$ cat src/rtl/mem_copy_engine.sv
// mem_copy_engine: block copy over the dmemreq/dmemresp port group.
// Optional running checksum of read words: define MEM_COPY_CHECKSUM_EN.
module mem_copy_engine #(
  parameter int LEN_W     = 16,
  parameter int ADDR_STEP = 4
) (
  input  logic             clk,
  input  logic             rst,
  input  logic             start,
  input  logic [31:0]      src,
  input  logic [31:0]      dst,
  input  logic [LEN_W-1:0] len,
  output logic             busy,
  output logic             done,
  output logic [31:0]      checksum,
  output logic             dmemreq_val,
  output logic             dmemreq_type,
  output logic [31:0]      dmemreq_addr,
  output logic [31:0]      dmemreq_wdata,
  input  logic [31:0]      dmemresp_rdata
);

  typedef enum logic [1:0] {
    IDLE,
    READ,
    WRITE,
    DONE
  } state_t;

  localparam logic [31:0] STEP = 32'(ADDR_STEP);

  state_t           state;
  state_t           state_nxt;
  logic [31:0]      src_r;
  logic [31:0]      dst_r;
  logic [31:0]      data_r;
  logic [LEN_W-1:0] len_r;
  logic [LEN_W-1:0] idx;
  logic [31:0]      idx_off;
  logic             last;
  logic             accept;

  assign idx_off = STEP * 32'(idx);
  assign last    = (idx == len_r - LEN_W'(1));
  assign accept  = (state == IDLE) && start;

  // state register
  always_ff @(posedge clk or posedge rst) begin
    if (rst) state <= IDLE;
    else     state <= state_nxt;
  end

  // next state and registered-state output decode
  always_comb begin
    state_nxt     = state;
    busy          = 1'b0;
    done          = 1'b0;
    dmemreq_val   = 1'b0;
    dmemreq_type  = 1'b0;
    dmemreq_addr  = 32'h0;
    dmemreq_wdata = 32'h0;
    unique case (state)
      IDLE: begin
        if (start)
          state_nxt = (len == '0) ? DONE : READ;
      end
      READ: begin
        busy         = 1'b1;
        dmemreq_val  = 1'b1;
        dmemreq_addr = src_r + idx_off;
        state_nxt    = WRITE;
      end
      WRITE: begin
        busy          = 1'b1;
        dmemreq_val   = 1'b1;
        dmemreq_type  = 1'b1;
        dmemreq_addr  = dst_r + idx_off;
        dmemreq_wdata = data_r;
        state_nxt     = last ? DONE : READ;
      end
      DONE: begin
        done      = 1'b1;
        state_nxt = IDLE;
      end
      default: state_nxt = IDLE;
    endcase
  end

  // operand latch, word index and read data capture
  always_ff @(posedge clk or posedge rst) begin
    if (rst) begin
      src_r  <= 32'h0;
      dst_r  <= 32'h0;
      len_r  <= '0;
      idx    <= '0;
      data_r <= 32'h0;
    end else if (accept) begin
      src_r <= src;
      dst_r <= dst;
      len_r <= len;
      idx   <= '0;
    end else if (state == READ) begin
      data_r <= dmemresp_rdata;
    end else if (state == WRITE && !last) begin
      idx <= idx + LEN_W'(1);
    end
  end

`ifdef MEM_COPY_CHECKSUM_EN
  logic [31:0] csum_r;

  // running sum of read words, held from DONE until next accept
  always_ff @(posedge clk or posedge rst) begin
    if (rst)                csum_r <= 32'h0;
    else if (accept)        csum_r <= 32'h0;
    else if (state == READ) csum_r <= csum_r + dmemresp_rdata;
  end

  assign checksum = csum_r;
`else
  assign checksum = 32'h0;
`endif

endmodule

$ cat config.mk
export PLATFORM = asap7
export DESIGN_NAME = mem_copy_engine
export DESIGN_NICKNAME = d
export VERILOG_FILES = /design/src/rtl/mem_copy_engine.sv
export SDC_FILE = /design/constraint.sdc
export NUM_CORES = 1
export LEC_CHECK = 0
export CORE_MARGIN = 1.5
export CORE_UTILIZATION = 50
export CORNER = BC
export CTS_CLUSTER_DIAMETER = 5
export DETAILED_ROUTE_END_ITERATION = 16
export DONT_BUFFER_PORTS = 1
export GPL_ROUTABILITY_DRIVEN = 0
export GPL_TIMING_DRIVEN = 0
export PLACE_DENSITY = 0.67
export SLEW_MARGIN = 20
export SYNTH_ARGS = -nofsm -noshare
export SYNTH_HDL_FRONTEND = slang
export SYNTH_SLANG_ARGS = --single-unit
export TNS_END_PERCENT = 30
$ cat constraint.sdc
# times in ps, capacitances in fF
create_clock -name clk -period 710 [get_ports clk]
set_input_delay 106.5 -clock clk [delete_from_list [all_inputs] [get_ports clk]]
set_output_delay 106.5 -clock clk [all_outputs]
set_load 1 [all_outputs]
==> out/metrics.csv <==
metric;value;unit
drive_gt1_share;38.9;%
synth_compound_area_share;22.1;%
p_comb_share;52.9;%
outcome;finished, final reports clean;
ant_nets;0;
start_util;51.0;%
path_common_cell;OA211x2;
firstDrtPassIters;4;
r2r_cells;10;
grt_usage;10.6;%
insertion_delay;64;ps
final_util;58.2;%
total_power;1.87;mW
drv_slew;0;
crit_chain;INVx2 -> BUFx2 -> AO21x1 -> AND2x2 -> FAx1 -> INVx1 -> OR3x1 -> AO31x2 -> OA211x2 -> OA21x2 -> OA211x2 -> BUFx6f -> OR4x1 -> AND3x2;
finalSetupViolCount;0;
cp-end-kind;output pin;
swShare;40.7;%
reg2reg_setup_slack;385;ps
portBuffers;0;
grt_max_degree;44;
antennaDiodeCount;0;
clockPowerShare;16.3;%
synth_cells;967;
clock.fmax;1.93;GHz
die_y;19.2;um
route.detailed.drc;0;
synth_cell_types;45;
switchingPower;0.760;mW
ys_ff_latch;130;
syn_area;131;um2
r2r_start;len_r[3];
p_seq_share;30.9;%
synth-xor-area-share;4.90;%
crit_path_top_delay_cell;DFFASRHQNx1;
first_global_vias;8473;
cts-root-buf;BUFx4;
nets;1265;
arrival;411;ps
synthFlopType;DFFASRHQNx1;
p_int;1.11;mW
core;257;um2
ctsLongestPathBuffers;2;
htreeDepth;4;
r2r-end;idx[13];
cp_max_fo;10;
min_path_type;input port to async pin;
crit_type;register to output pin;
n_fill_cell;1385;
required;604;ps
fin_ws;193;ps
ys_warn_count;1;
slowest_delay;56;ps
vias;9581;
synth_comb_area_leader;simple AND/OR/NAND/NOR gates;
skew;4.67;ps
tightest_slew;69.6;ps
dieArea;369;um2
postRouteWirelength;3.30;mm
fin_area;150;um2
postCtsSetupBuffers;0;
cts_sinks;130;
overflow;0;
cts_resized;0;
numCtsBuffers;17;
synthAdderAreaFrac;0.655;%
tns;0;ps
io_pins;215;
period_minus_slack;517;ps
viasPerCell;7.49;
die_w;19.2;um
hold_buffers;0;
place_inst;1248;
drtIter0Drc;232;
start_kind;register;
synth-simple-area-share;27.6;%
wl_per_cell;2.58;um
post-place-ws;261;ps
p_leak;83.7;nW
rows;59;
rsz0062_at_grt;no;
finalCritPeriodShare;72.8;%
yosysSeqAreaShare;37.5;%
hold_viol_final;0;
syn_avg_cell_area;0.136;um2
whs;35.6;ps
layoutNonFillerInstCount;1280;
p_per_area;12500;nW/um2
slew_headroom;78.2;%
irDropWorstVdd;4.31;mV
ys_async_sr_fraction;100;%
cts_tree;done;
place_area;143;um2
cts.reportedPaths.clkPinSlew;14;ps
grt_pass1_wl;4.87;mm
cap_violations;0;
hpwl;2.61;mm
syn_to_final_growth;14.0;%
-- layout by cell type, fill, tap and decap left out, types with 16 or more instances in the layout --
cell type    count
TIEHIx1        130
NAND2x1        110
XOR2x2          18
NOR2x1          53
OR3x1           34
OR4x1           32
OAI21x1         28
BUFx10          16
AND3x1          34
AND2x2          37
AO21x1          23
OA211x2         27
OA21x2         146
AND4x1          18
INVx1           38
DFFASRHQNx1    130
TIELOx1         32
BUFx2           90
OR2x2           48
XNOR2x2         21
-- worst max path at each step --
| stage | from | endpoint | slack, ps | depth (start not counted) |
|---|---|---|---|---|
| finish | state[1] | dmemreq_addr[23] | 193 | 14 |
| floorplan | state[1] | dmemreq_addr[23] | 289 | 14 |
| global route | state[1] | dmemreq_addr[22] | 181 | 13 |
| CTS | state[1] | dmemreq_addr[22] | 194 | 13 |
| detailed placement | state[1] | dmemreq_addr[22] | 261 | 13 |
| global placement | state[1] | dmemreq_addr[23] | 261 | 14 |
-- area by class of cell --
type                       count  area (um2)  share of cell area [%]
multi-input combinational    696        72.5                    48.4
sequential                   130        49.3                    32.9
buffer                        97        7.49                    5.01
tie                          162        7.09                    4.73
clock inverter                15        3.60                    2.41
tap                          118        3.44                    2.30
clock buffer                  17        3.37                    2.25
inverter                      42        1.95                    1.31
timing repair buffer           3       0.962                   0.643
-- cells in the mapped netlist (7+ instances only) --
| library cell | number | area (um2) |
|---|---|---|
| OA31x2 | 7 | 1.53 |
| OA211x2 | 27 | 3.15 |
| AND4x1 | 18 | 1.84 |
| OR4x1 | 32 | 3.27 |
| AND5x1 | 7 | 0.816 |
| INVx1 | 39 | 1.71 |
| NAND2x1 | 110 | 9.62 |
| OR2x2 | 48 | 4.20 |
| OAI21x1 | 28 | 3.27 |
| AOI21x1 | 10 | 1.17 |
| XNOR2x2 | 21 | 3.37 |
| AO21x1 | 23 | 2.01 |
| OR5x1 | 7 | 0.816 |
| DFFASRHQNx1 | 130 | 49.3 |
| OR3x1 | 34 | 2.97 |
| BUFx2 | 90 | 6.56 |
| NOR2x1 | 53 | 4.64 |
| OA21x2 | 146 | 14.9 |
| XOR2x2 | 18 | 2.89 |
| AND3x1 | 34 | 2.97 |
| AND2x2 | 37 | 3.24 |
-- power groups by stage --
stage          clock network (mW)  registers [mW]  logic [mW]
6_report                    0.304           0.576       0.987
3_5_place_dp                    0           0.580       0.988
4_1_cts                     0.306           0.576       0.990
3_3_place_gp                    0           0.586       0.980
5_1_grt                     0.316           0.584        1.03
2_1_floorplan                   0           0.568       0.884
-- sequential cells by signal, summed over array words and instances, names as in the netlist --
signal and flops:
src_r 32, dst_r 32, data_r 32, state 2
len_r 16, idx 16
-- kinds of logic after synthesis --
group,after synthesis
and+or+nand+nor,391
AOI/OAI and AO/OA,259
buffers and inverters,139
DFF,130
xor gates and xnor gates,40
adders and majority gates,6
other,2
-- layer usage --
| layer | track usage, % | routed length, um | vias to the layer above |
|---|---|---|---|
| M1 | - | - | 3513 |
| M2 | 23.7 | 1210 | 5256 |
| M3 | 19.1 | 1450 | 679 |
| M4 | 6.06 | 466 | 133 |
| M5 | 3.59 | 171 | 0 |
| M6 | 0 | 0 | 0 |
| M7 | 0 | 0 | - |
-- worst max-delay path: cells and delay by family (launching register included) --
kind	cells	cell delay [ps]
buffers and inverters	4	73
AO/OA/AOI/OAI	5	113
adder cells (fa/ha/maj)	1	20
AND/OR/NAND/NOR	4	81
flip-flops	1	56
(Power assumes the default switching activity.)
